[src/rtl/mc_ctrl_unit.sv]
// ---------------------------------------------------------------------------
// mc_ctrl_unit -- multicycle MIPS-subset main controller (Moore FSM plus ALU
// decoder). It sequences lw, sw, R-type (add/sub/and/or/slt), addi, beq and j
// over 3 to 5 cycles, and flags unsupported opcodes and functs.
//
// Optional feature: define BNE_EN to add bne (op 000101). bne reuses the
// BRANCH state; the branch condition is inverted for that opcode.
//
// Ports
//   clk           rising-edge clock
//   reset         synchronous, active-high; returns the FSM to FETCH
//   op, funct     instr[31:26] / instr[5:0] from the instruction register
//   zero          ALU zero flag, current cycle
//   iord, mem_write, ir_write, reg_dst, mem_to_reg, reg_write, alu_src_a
//                 datapath mux selects and write enables
//   alu_src_b     00 rd2, 01 const 4, 10 signimm, 11 signimm<<2
//   pc_src        00 alu_res, 01 alu_out register, 10 jump target
//   alu_ctrl_sig  010 add, 110 sub, 000 and, 001 or, 111 slt
//   pc_en         PC load enable
//   illegal_op    one-cycle unsupported-instruction flag
//   state         current FSM state (debug)
// ---------------------------------------------------------------------------
module mc_ctrl_unit (
   input  logic       clk,
   input  logic       reset,
   input  logic [5:0] op,
   input  logic [5:0] funct,
   input  logic       zero,
   output logic       iord,
   output logic       mem_write,
   output logic       ir_write,
   output logic       reg_dst,
   output logic       mem_to_reg,
   output logic       reg_write,
   output logic       alu_src_a,
   output logic [1:0] alu_src_b,
   output logic [1:0] pc_src,
   output logic [2:0] alu_ctrl_sig,
   output logic       pc_en,
   output logic       illegal_op,
   output logic [3:0] state
);

   typedef enum logic [3:0] {
      FETCH    = 4'd0,
      DECODE   = 4'd1,
      MEMADR   = 4'd2,
      MEMRD    = 4'd3,
      MEMWB    = 4'd4,
      MEMWR    = 4'd5,
      EXECUTE  = 4'd6,
      ALUWB    = 4'd7,
      BRANCH   = 4'd8,
      ADDIEXEC = 4'd9,
      ADDIWB   = 4'd10,
      JUMP     = 4'd11
   } state_t;

   localparam logic [5:0] OP_RTYPE = 6'b000000;
   localparam logic [5:0] OP_LW    = 6'b100011;
   localparam logic [5:0] OP_SW    = 6'b101011;
   localparam logic [5:0] OP_BEQ   = 6'b000100;
   localparam logic [5:0] OP_BNE   = 6'b000101;
   localparam logic [5:0] OP_ADDI  = 6'b001000;
   localparam logic [5:0] OP_J     = 6'b000010;

   localparam logic [2:0] ALU_ADD = 3'b010;
   localparam logic [2:0] ALU_SUB = 3'b110;
   localparam logic [2:0] ALU_AND = 3'b000;
   localparam logic [2:0] ALU_OR  = 3'b001;
   localparam logic [2:0] ALU_SLT = 3'b111;

   state_t     state_reg;
   state_t     state_next;
   logic       pc_write;
   logic       branch;
   logic       branch_cond;
   logic       funct_ok;
   logic [2:0] funct_alu;
   logic       abort;
   logic       reg_write_raw;
   logic       mem_write_raw;
   logic       ir_write_raw;

   always_ff @(posedge clk) begin
      if (reset) begin
         state_reg <= FETCH;
      end else begin
         state_reg <= state_next;
      end
   end

   // R-type function decoder; unsupported functs fall back to add.
   always_comb begin
      funct_ok  = 1'b1;
      funct_alu = ALU_ADD;
      case (funct)
         6'b100000: funct_alu = ALU_ADD;
         6'b100010: funct_alu = ALU_SUB;
         6'b100100: funct_alu = ALU_AND;
         6'b100101: funct_alu = ALU_OR;
         6'b101010: funct_alu = ALU_SLT;
         default:   funct_ok  = 1'b0;
      endcase
   end

   // The instruction register is stable in BRANCH, so the opcode can pick the
   // branch sense directly.
`ifdef BNE_EN
   assign branch_cond = (op == OP_BNE) ? ~zero : zero;
`else
   assign branch_cond = zero;
`endif

   always_comb begin
      state_next    = FETCH;
      iord          = 1'b0;
      mem_write_raw = 1'b0;
      ir_write_raw  = 1'b0;
      reg_dst       = 1'b0;
      mem_to_reg    = 1'b0;
      reg_write_raw = 1'b0;
      alu_src_a     = 1'b0;
      alu_src_b     = 2'b00;
      pc_src        = 2'b00;
      alu_ctrl_sig  = ALU_ADD;
      pc_write      = 1'b0;
      branch        = 1'b0;
      illegal_op    = 1'b0;
      case (state_reg)
         FETCH: begin
            alu_src_b    = 2'b01;
            ir_write_raw = 1'b1;
            pc_write     = 1'b1;
            state_next   = DECODE;
         end
         DECODE: begin
            alu_src_b = 2'b11;
            case (op)
               OP_LW, OP_SW: state_next = MEMADR;
               OP_RTYPE:     state_next = EXECUTE;
               OP_BEQ:       state_next = BRANCH;
`ifdef BNE_EN
               OP_BNE:       state_next = BRANCH;
`endif
               OP_ADDI:      state_next = ADDIEXEC;
               OP_J:         state_next = JUMP;
               default: begin
                  state_next = FETCH;
                  illegal_op = 1'b1;
               end
            endcase
         end
         MEMADR: begin
            alu_src_a  = 1'b1;
            alu_src_b  = 2'b10;
            state_next = (op == OP_LW) ? MEMRD : MEMWR;
         end
         MEMRD: begin
            iord       = 1'b1;
            state_next = MEMWB;
         end
         MEMWB: begin
            reg_write_raw = 1'b1;
            mem_to_reg    = 1'b1;
         end
         MEMWR: begin
            iord          = 1'b1;
            mem_write_raw = 1'b1;
         end
         EXECUTE: begin
            alu_src_a    = 1'b1;
            alu_ctrl_sig = funct_alu;
            illegal_op   = ~funct_ok;
            state_next   = funct_ok ? ALUWB : FETCH;
         end
         ALUWB: begin
            reg_dst       = 1'b1;
            reg_write_raw = 1'b1;
         end
         BRANCH: begin
            alu_src_a    = 1'b1;
            alu_ctrl_sig = ALU_SUB;
            pc_src       = 2'b01;
            branch       = 1'b1;
         end
         ADDIEXEC: begin
            alu_src_a  = 1'b1;
            alu_src_b  = 2'b10;
            state_next = ADDIWB;
         end
         ADDIWB: begin
            reg_write_raw = 1'b1;
         end
         JUMP: begin
            pc_src   = 2'b10;
            pc_write = 1'b1;
         end
         default: state_next = FETCH;
      endcase
   end

   // A reset arriving mid-instruction suppresses that instruction's remaining
   // writes in the same cycle; FETCH outputs are left untouched by reset.
   assign abort     = reset && (state_reg != FETCH);
   assign reg_write = reg_write_raw & ~abort;
   assign mem_write = mem_write_raw & ~abort;
   assign ir_write  = ir_write_raw & ~abort;
   assign pc_en     = ~abort & (pc_write | (branch & branch_cond));
   assign state     = state_reg;

endmodule

[config.mk]
export PLATFORM = asap7
export DESIGN_NAME = mc_ctrl_unit
export DESIGN_NICKNAME = d
export VERILOG_FILES = /design/src/rtl/mc_ctrl_unit.sv
export SDC_FILE = /design/constraint.sdc
export NUM_CORES = 1
export LEC_CHECK = 0
export ABC_AREA = 1
export BUFFER_PORTS_ARGS = -buffer_cell BUFx2_ASAP7_75t_R
export CAP_MARGIN = 40
export CELL_PAD_IN_SITES_DETAIL_PLACEMENT = 1
export CELL_PAD_IN_SITES_GLOBAL_PLACEMENT = 1
export CORE_AREA = 1 1 6.8 7
export CORNER = TC
export CTS_CLUSTER_SIZE = 14
export DETAILED_ROUTE_END_ITERATION = 10
export DIE_AREA = 0 0 7.8 8
export PLACE_DENSITY_LB_ADDON = 0.3
export SLEW_MARGIN = 20
export SYNTH_ARGS = -nofsm -noshare
export SYNTH_HDL_FRONTEND = slang
export SYNTH_SLANG_ARGS = --single-unit
[constraint.sdc]
# times in ps, capacitances in fF
create_clock -name clk -period 260 [get_ports clk]
set_input_delay 26 -clock clk [delete_from_list [all_inputs] [get_ports clk]]
set_output_delay 26 -clock clk [all_outputs]
set_load 10 [all_outputs]
==> results of run 1 <==
## cells in the mapped netlist (all sizes together) (2+ instances only)
master  number
NAND3        5
DFFHQN       4
NAND2       14
NOR3         4
NOR2        22
AND2         9
OAI21        5
OA21         2
AOI21        6
AO21         5
AND3         5
INV         24
## report_power, final
group          switching [uW]  internal [uW]  total (uW)
clock network            8.19           15.3        23.5
registers                1.04           19.2        20.2
logic                    31.6           19.1        50.7
## per-stage QoR
stage	hold slack [ps]	utilization (%)
CTS	22.0	51.4
detailed placement	57.7	47.5
global placement	58.1	47.5
global route	22.8	53.0
finish	22.8	53.0
floorplan	37.1	-
## metal layers
| layer | global-route usage, % | vias to the layer above | part of all wire, % |
|---|---|---|---|
| M3 | 11.6 | 40 | 50 |
| M2 | 10.1 | 499 | 33 |
| M7 | 0 | - | 0 |
| M6 | 0 | 0 | 0 |
| M5 | 3.58 | 0 | 7.3 |
| M4 | 1.96 | 19 | 9.2 |
| M1 | - | 439 | - |
## worst max-delay path by stage
stage,startpoint,slack (ps),to,cells past startpoint
5_1_grt,state[3]$_SDFF_PP0_,-22,illegal_op,8
3_5_place_dp,state[3]$_SDFF_PP0_,11,illegal_op,8
4_1_cts,state[2]$_SDFF_PP0_,-13,illegal_op,8
3_3_place_gp,state[3]$_SDFF_PP0_,13,illegal_op,8
2_1_floorplan,state[2]$_SDFF_PP0_,3,mem_write,6
6_report,state[3]$_SDFF_PP0_,-10,alu_src_a,5
## area by class of cell
cell class              count  area (sq um)
flip-flops and latches      4          1.20
well taps                  42          1.22
inverters                  24          1.30
multi-input cells          81          9.04
repair buffers             45          4.14
fillers                   275          15.3
clock buffers               4         0.292
## critical path, delay by kind of cell (launching register included)
family | cells | cell delay [ps]
flip-flops | 1 | 75
buffers and inverters | 2 | 39
AND/OR/NAND/NOR | 3 | 95
## kinds of logic (layout without fill, tap and decap cells)
kind of cell | Yosys count | after routing
compound gates | 19 | 19
buf+inv | 24 | 73
flops | 4 | 4
simple gates | 62 | 62
## placed cells by master (no fill, tap or decap), types with 2 or more instances in the layout
cell type and count:
AND3x1 4, BUFx6f 8, INVx2 4, INVx1 15, NOR3x1 4, AO21x1 4, DFFHQNx2 2, NOR2x1 16
BUFx2 28, NOR2x2 6, OAI21x1 5, NAND2x1 10, NAND3x1 5, AND2x2 5, BUFx4f 3, AOI21x1 6
AND2x4 4, DFFHQNx1 2, NAND2x2 4, OA21x2 2, INVx3 3, BUFx3 10
## repair_timing
item,in CTS,in global routing
setup buffers,5,3
endpoints found under the hold margin,0,0
resized for setup,21,8
pin swaps,1,3
setup endpoints to repair,9,10
gates cloned,0,0
==> flow_metrics.tcl, run 1 <==
set metrics [dict create \
    drcViolationCount 0 \
    gp_congestion 0.475 \
    clock_sinks 4 \
    routed_wl_um 260 \
    syn_area_sq_um 11.1 \
    ant_nets 0 \
    synthArstFlopShare_pct 0 \
    m3_length_um 131 \
    m4WireLength_um 24 \
    fin_area_sq_um 17.2 \
    ios 35 \
    dpl_worst_slack_ps 10.6 \
    cts_root_buf "BUFx2" \
    synth_cells 109 \
    worstPathMaxFanout 4 \
    nets 174 \
    synth_compound_area_share_pct 18.7 \
    hold_start "reset" \
    clockBufferDepth 2 \
    worst_pin_slew_ps 51.7 \
    drtPass1Iterations 2 \
    skew_ps 2.87 \
    yosys-top-cells-area "NOR2x1 (14%), DFFHQNx1 (10%), NAND2x1 (9.4%)" \
    die_x_um 7.80 \
    cp-end-kind "output pin" \
    fin_crit_sh_pct 104 \
    core_sq_um 32.5 \
    h-tree-depth 1 \
    io_buffers 34 \
    r2r_slack_ps 45 \
    rsz0062_at_grt "true" \
    drt_iter0_drc 13 \
    syn2layout_area_growth_pct 54.3 \
    drt-vias-per-instance 4.99 \
    max_freq_ghz 3.70 \
    die_h_um 8 \
    violations "setup timing" \
    yosys.cell_types.count 23 \
    slew_headroom_pct 83.8 \
    power_leakage_uw 0.0186 \
    synth_area_per_cell_sq_um 0.102 \
    stdcell_count 200 \
    wl_m2_um 85 \
    cp_data_arrival_time_ps 244 \
    hold_depth 3 \
    ir_drop_v 0.00262 \
    hp-class "in2reg" \
    ys_seq_area_share_pct 10.5 \
    synthSimpleGateAreaFrac_pct 59.7 \
    slew_violations 0 \
    yosysWarnings 1 \
    grt_max_degree 8 \
    finalSetupTns_ps -29.8 \
    syn-num-nets 124 \
    cp.required_ps 234 \
    period_needed_ps 270 \
    diodes 0 \
    path_clk_slew_ps 12 \
    holdPathEnd "state[1]$_SDFF_PP0_" \
    grt-ovfl-total 0 \
    start_util_pct 34.3 \
    wire_per_inst_um 1.30 \
    status "finished with violations" \
    p_total_uw 94.4 \
    clk_latency_ps 36 \
    yosysTopAreaCell "NOR2x1" \
    cts_tree "built" \
    critPathMaxStageDelay_ps 75 \
    row_count 21 \
    setup-violations-final 5 \
    die_area_sq_um 62.4 \
    synthFlopType "DFFHQNx1" \
    largest_reg_flops 4 \
    synth_comb_area_leader "simple AND/OR/NAND/NOR gates" \
    worst_path_max_delay_cell "DFFHQNx2" \
    synth_top_area_share_pct 14.1 \
    place_inst 188 \
    grt_pass1_vias 1062 \
    dpl.hpwl_um 233 \
    reg2reg_depth 6 \
    ys_ff_latch 4 \
    postPlaceCellArea_sq_um 15.4 \
    maxCapViolations 0 \
    finalHoldViolCount 0 \
    criticalPathCategory "reg2out" \
    grt_pass1_wl_um 446 \
    power_density_nw_per_um2 5490 \
    drive_gt1_share_pct 53.2 \
    start_kind "flip-flop" \
    ctsHoldBuffers 0 \
    reg2reg_from "state[3]$_SDFF_PP0_" \
    numCtsBuffers 3 \
    synthAdderAreaFrac_pct 0 \
    timing.rr.end "state[3]$_SDFF_PP0_" \
    worstPathCellList "NAND2x2, INVx3, AND2x2, OR4x2, BUFx6f" \
    synthXorXnorAreaFrac_pct 0 \
    grtUsageTotal_pct 5.56 \
    num_vias 997 \
    worst_slack_ps -10.3 \
]
(Power assumes the default switching activity.)
==> run 2, diff against run 1 <==
- PLACE_DENSITY_LB_ADDON: 0.3 -> 0.1
==> flow_metrics.tcl, run 2 (synthesis gave the netlist of run 1 again) <==
set metrics [dict create \
    period_needed_ps 269 \
    cp_data_arrival_time_ps 243 \
    fin_crit_sh_pct 104 \
    ios 35 \
    start_util_pct 34.3 \
    grt_max_degree 8 \
    path_clk_slew_ps 12 \
    start_kind "flip-flop" \
    slew_headroom_pct 83.3 \
    io_buffers 34 \
    multi_input_comb_area_sq_um 9.10 \
    skew_ps 2.52 \
    criticalPathCategory "reg2out" \
    stdcell_count 204 \
    drcViolationCount 0 \
    wire_per_inst_um 1.21 \
    p_total_uw 94.5 \
    die_x_um 7.80 \
    status "finished with violations" \
    grt_pass1_wl_um 416 \
    timing.hold.ws_ps 24.2 \
    clock_sinks 4 \
    drt-vias-per-instance 4.84 \
    maxCapViolations 0 \
    timing.rr.end "state[2]$_SDFF_PP0_" \
    numCtsBuffers 3 \
    fin_area_sq_um 17.6 \
    n_fill_cell 273 \
    power_leakage_uw 0.0196 \
    drive_gt1_share_pct 54.9 \
    gp_congestion 0.475 \
    drtPass1Iterations 2 \
    grtUsageTotal_pct 4.98 \
    mostFrequentLayoutCells "BUFx2 (28), NOR2x1 (15), INVx1 (15), BUFx3 (15)" \
    ctsHoldBuffers 0 \
    hold_depth 3 \
    seq_area_sq_um 1.20 \
    hp-class "in2reg" \
    grt_pass1_vias 1102 \
    max_freq_ghz 3.72 \
    hold_start "reset" \
    dpl.hpwl_um 218 \
    die_area_sq_um 62.4 \
    ant_nets 0 \
    clockBufferDepth 2 \
    core_sq_um 32.5 \
    num_vias 988 \
    r2r_slack_ps 40 \
    violations "setup timing" \
    final_common_cell "BUFx2" \
    reg2reg_depth 9 \
    worst_pin_slew_ps 53.6 \
    grt-ovfl-total 0 \
    largest_reg_flops 4 \
    postPlaceCellArea_sq_um 15.4 \
    finalHoldViolCount 0 \
    worst_slack_ps -9.16 \
    holdPathEnd "state[0]$_SDFF_PP0_" \
    place_inst 188 \
    reg2reg_from "state[3]$_SDFF_PP0_" \
    row_count 21 \
    cts_tree "built" \
    power_density_nw_per_um2 5360 \
    worstPathMaxFanout 4 \
    syn2layout_area_growth_pct 58.2 \
    drt_iter0_drc 11 \
    routed_wl_um 246 \
    setup-violations-final 4 \
    h-tree-depth 1 \
    diodes 0 \
    cts_root_buf "BUFx2" \
    cp.required_ps 234 \
    cp-end-kind "output pin" \
    die_h_um 8 \
    finalSetupTns_ps -26.4 \
    slew_violations 0 \
    nets 178 \
    ir_drop_v 0.00275 \
    rsz0062_at_grt "true" \
    clk_latency_ps 35 \
]
-- run 2: per-layer routing --
| metal | share of wire, % | up-vias | routed length [um] | GRT usage, % |
|---|---|---|---|---|
| M7 | 0 | - | 0 | 0 |
| M6 | 0 | 0 | 0 | 0 |
| M5 | 4.9 | 0 | 12 | 2.19 |
| M4 | 7.3 | 17 | 18 | 1.56 |
| M3 | 55 | 37 | 135 | 11.3 |
| M2 | 33 | 487 | 80 | 8.96 |
| M1 | - | 447 | - | - |
-- run 2: power breakdown --
| group | switching (uW) | internal, uW |
|---|---|---|
| sequential | 1.08 | 19.2 |
| combinational | 31.5 | 19.9 |
| clock | 7.54 | 15.3 |
| total | 40.1 | 54.4 |
-- run 2: how the worst max path moves through the flow --
| stage | startpoint | to | slack, ps | cells past startpoint |
|---|---|---|---|---|
| after floorplan | state[2]$_SDFF_PP0_ | mem_write | 3 | 6 |
| after global placement | state[3]$_SDFF_PP0_ | illegal_op | 12 | 8 |
| after detailed placement | state[3]$_SDFF_PP0_ | illegal_op | 10 | 8 |
| after CTS | state[2]$_SDFF_PP0_ | illegal_op | -12 | 8 |
| after global routing | state[3]$_SDFF_PP0_ | illegal_op | -18 | 8 |
| final | state[3]$_SDFF_PP0_ | alu_src_a | -9 | 5 |
-- run 2: critical path: stages (launching register included) --
cell and delay (ps):
DFFHQNx2 75, NAND2x2 26, INVx3 14, AND2x2 24, OR4x2 44, BUFx6f 24
-- run 2: what timing repair did --
item,in CTS,in global routing
setup buffers,8,5
pin swaps,4,6
gates resized for setup,23,8
endpoints found under the setup margin,9,9
-- run 2: final cells by class --
class	instances	share of cell area, %
multi-input combinational	81	51.6
timing repair buffer	49	25.6
inverter	24	7.36
tap	42	6.95
sequential	4	6.78
clock buffer	4	1.65
-- run 2: per-stage QoR --
step	setup slack [ps]	util (%)
after floorplan	2.82	-
after global placement	12.2	47.5
after CTS	-12.4	52.1
final	-9.16	54.3
after detailed placement	10.0	47.5
after global routing	-18.1	54.3
==> run 3, diff against run 2 <==
- REMOVE_ABC_BUFFERS: default -> 1
==> flow_metrics.tcl, run 3 (synthesis gave the netlist of run 1 again) <==
set metrics [dict create \
    clkPwrFrac_pct 21.3 \
    pwr-share-seq_pct 22.2 \
    clockBufferDepth 2 \
    worstPathMaxFanout 4 \
    max_freq_ghz 3.77 \
    grt.m2_usage_pct 8.91 \
    pwr-share-comb_pct 56.5 \
    power_switching_share_pct 44.1 \
    use_m4_pct 1.76 \
    dpl.hpwl_um 215 \
    grt-ovfl-total 0 \
    cp_data_arrival_time_ps 239 \
    numCtsBuffers 3 \
    routed_wl_um 254 \
    power_leakage_uw 0.0189 \
    num_vias 1011 \
    startpoint "state[2]$_SDFF_PP0_" \
    ir_drop_v 0.00245 \
    fin_util_pct 53.4 \
    timing.rr.end "state[3]$_SDFF_PP0_" \
    p_sw_uw 40.0 \
    hp-class "in2reg" \
    clk_latency_ps 35 \
    cts_tree "built" \
    die_area_sq_um 62.4 \
    drtPass1Iterations 2 \
    largest_reg_flops 4 \
    cp.required_ps 234 \
    violations "setup timing" \
    finalSetupTns_ps -13.7 \
    seq_area_sq_um 1.18 \
    clock_sinks 4 \
    endpoint "alu_src_a" \
    core_sq_um 32.5 \
    ant_nets 0 \
    mostFrequentLayoutCells "BUFx2 (28), BUFx3 (21), NOR2x1 (17)" \
    die_x_um 7.80 \
    diodes 0 \
    fin_area_sq_um 17.3 \
    ios 35 \
    ctsHoldBuffers 0 \
    n_fill_cell 270 \
    drcViolationCount 0 \
    cp-end-kind "output pin" \
    r2r_slack_ps 32 \
    critPathTopFamily "simple AND/OR/NAND/NOR gates" \
    timing.hold.ws_ps 23.6 \
    wire_per_inst_um 1.23 \
    criticalPathCategory "reg2out" \
    setup-violations-final 4 \
    worst_slack_ps -5.12 \
    final_common_cell "BUFx2" \
    grt-busiest-layer "M3" \
    critPathMaxStageDelay_ps 73 \
    fin_crit_sh_pct 102 \
    drive_gt1_share_pct 51.8 \
    io_buffers 34 \
    grt_max_degree 8 \
    worst_path_max_delay_cell "DFFHQNx2" \
    rsz0062_at_grt "true" \
    nets 181 \
    drt_iter0_drc 2 \
    start_util_pct 34.3 \
    postPlaceCellArea_sq_um 15.1 \
    drt-vias-per-instance 4.91 \
    h-tree-depth 1 \
    slew_violations 0 \
    finalHoldViolCount 0 \
    maxCapViolations 0 \
    syn2layout_area_growth_pct 55.6 \
    power_density_nw_per_um2 5230 \
    slew_headroom_pct 83.9 \
    reg2reg_depth 7 \
    p_int_uw 50.6 \
    grt_pass1_wl_um 432 \
    period_needed_ps 265 \
    grt_pass1_vias 1113 \
    path_clk_slew_ps 11 \
    multi_input_comb_area_sq_um 8.91 \
    worst-path-buf-inv 2 \
    start_kind "flip-flop" \
    row_count 21 \
    cts_root_buf "BUFx2" \
    crit_cells 5 \
    status "finished with violations" \
    grtUsageTotal_pct 5.24 \
    worst_pin_slew_ps 51.6 \
    die_h_um 8 \
    worstPathCellList "INVx2, NOR2x2, AND2x4, OR4x2, BUFx6f" \
    skew_ps 1.84 \
    gr-usage-m3_pct 11.8 \
    gp_congestion 0.470 \
    reg2reg_from "state[1]$_SDFF_PP0_" \
]
-- run 3: changes by cell type in the layout (fill, tap and decap cells not counted), moves of 2 or more --
cell | before | now
NAND2x1 | 10 | 12
NOR2x1 | 15 | 17
BUFx6f | 10 | 6
BUFx3 | 15 | 21
NAND2x2 | 4 | 2
NOR2x2 | 7 | 5
-- run 3: worst min-delay path by stage --
| stage | slack [ps] | cells after the start | end | from |
|---|---|---|---|---|
| floorplan | 42 | 2 | state[0]$_SDFF_PP0_ | reset |
| CTS | 24 | 3 | state[1]$_SDFF_PP0_ | reset |
| finish | 24 | 3 | state[1]$_SDFF_PP0_ | reset |
| global placement | 62 | 3 | state[0]$_SDFF_PP0_ | reset |
| global route | 25 | 3 | state[0]$_SDFF_PP0_ | reset |
| detailed placement | 63 | 3 | state[1]$_SDFF_PP0_ | reset |
-- run 3: repair_timing --
item	in CTS	in global routing
resized for setup	19	8
setup buffers	10	5
endpoints found under the setup margin	9	11
pin swaps	4	5
-- run 3: tightest hold or removal path, stage by stage --
cell and delay, ps:
BUFx2 15, AO21x2 20, AOI21x1 9
-- run 3: through the flow --
step,setup slack (ps),total power (uW),instances
2_1_floorplan,-23.2,53.4,109
3_3_place_gp,11.9,64.4,188
3_5_place_dp,11.2,64.7,188
4_1_cts,-8.27,89.5,201
5_1_grt,-13.7,93.4,206
6_report,-5.12,90.6,206
-- run 3: power by group through the flow --
stage | sequential, uW | combinational [uW] | clock (uW)
floorplan | 20.6 | 32.9 | 0
global placement | 20.5 | 43.8 | 0
finish | 20.1 | 51.2 | 19.3
detailed placement | 20.5 | 44.2 | 0
global route | 20.2 | 53.3 | 19.9
CTS | 20.1 | 49.9 | 19.5
-- run 3: layout make-up --
type | count | area share, %
inverter | 24 | 7.32
clock buffer | 3 | 1.26
multi-input combinational | 81 | 51.4
timing repair buffer | 52 | 26.2
tap | 42 | 7.06
sequential | 4 | 6.81
-- run 3: routing by layer --
metal  routed length (um)  up-vias
M3                    134       43
M5                     13        0
M7                      0        -
M4                     23       16
M6                      0        0
M2                     83      500
M1                      -      452
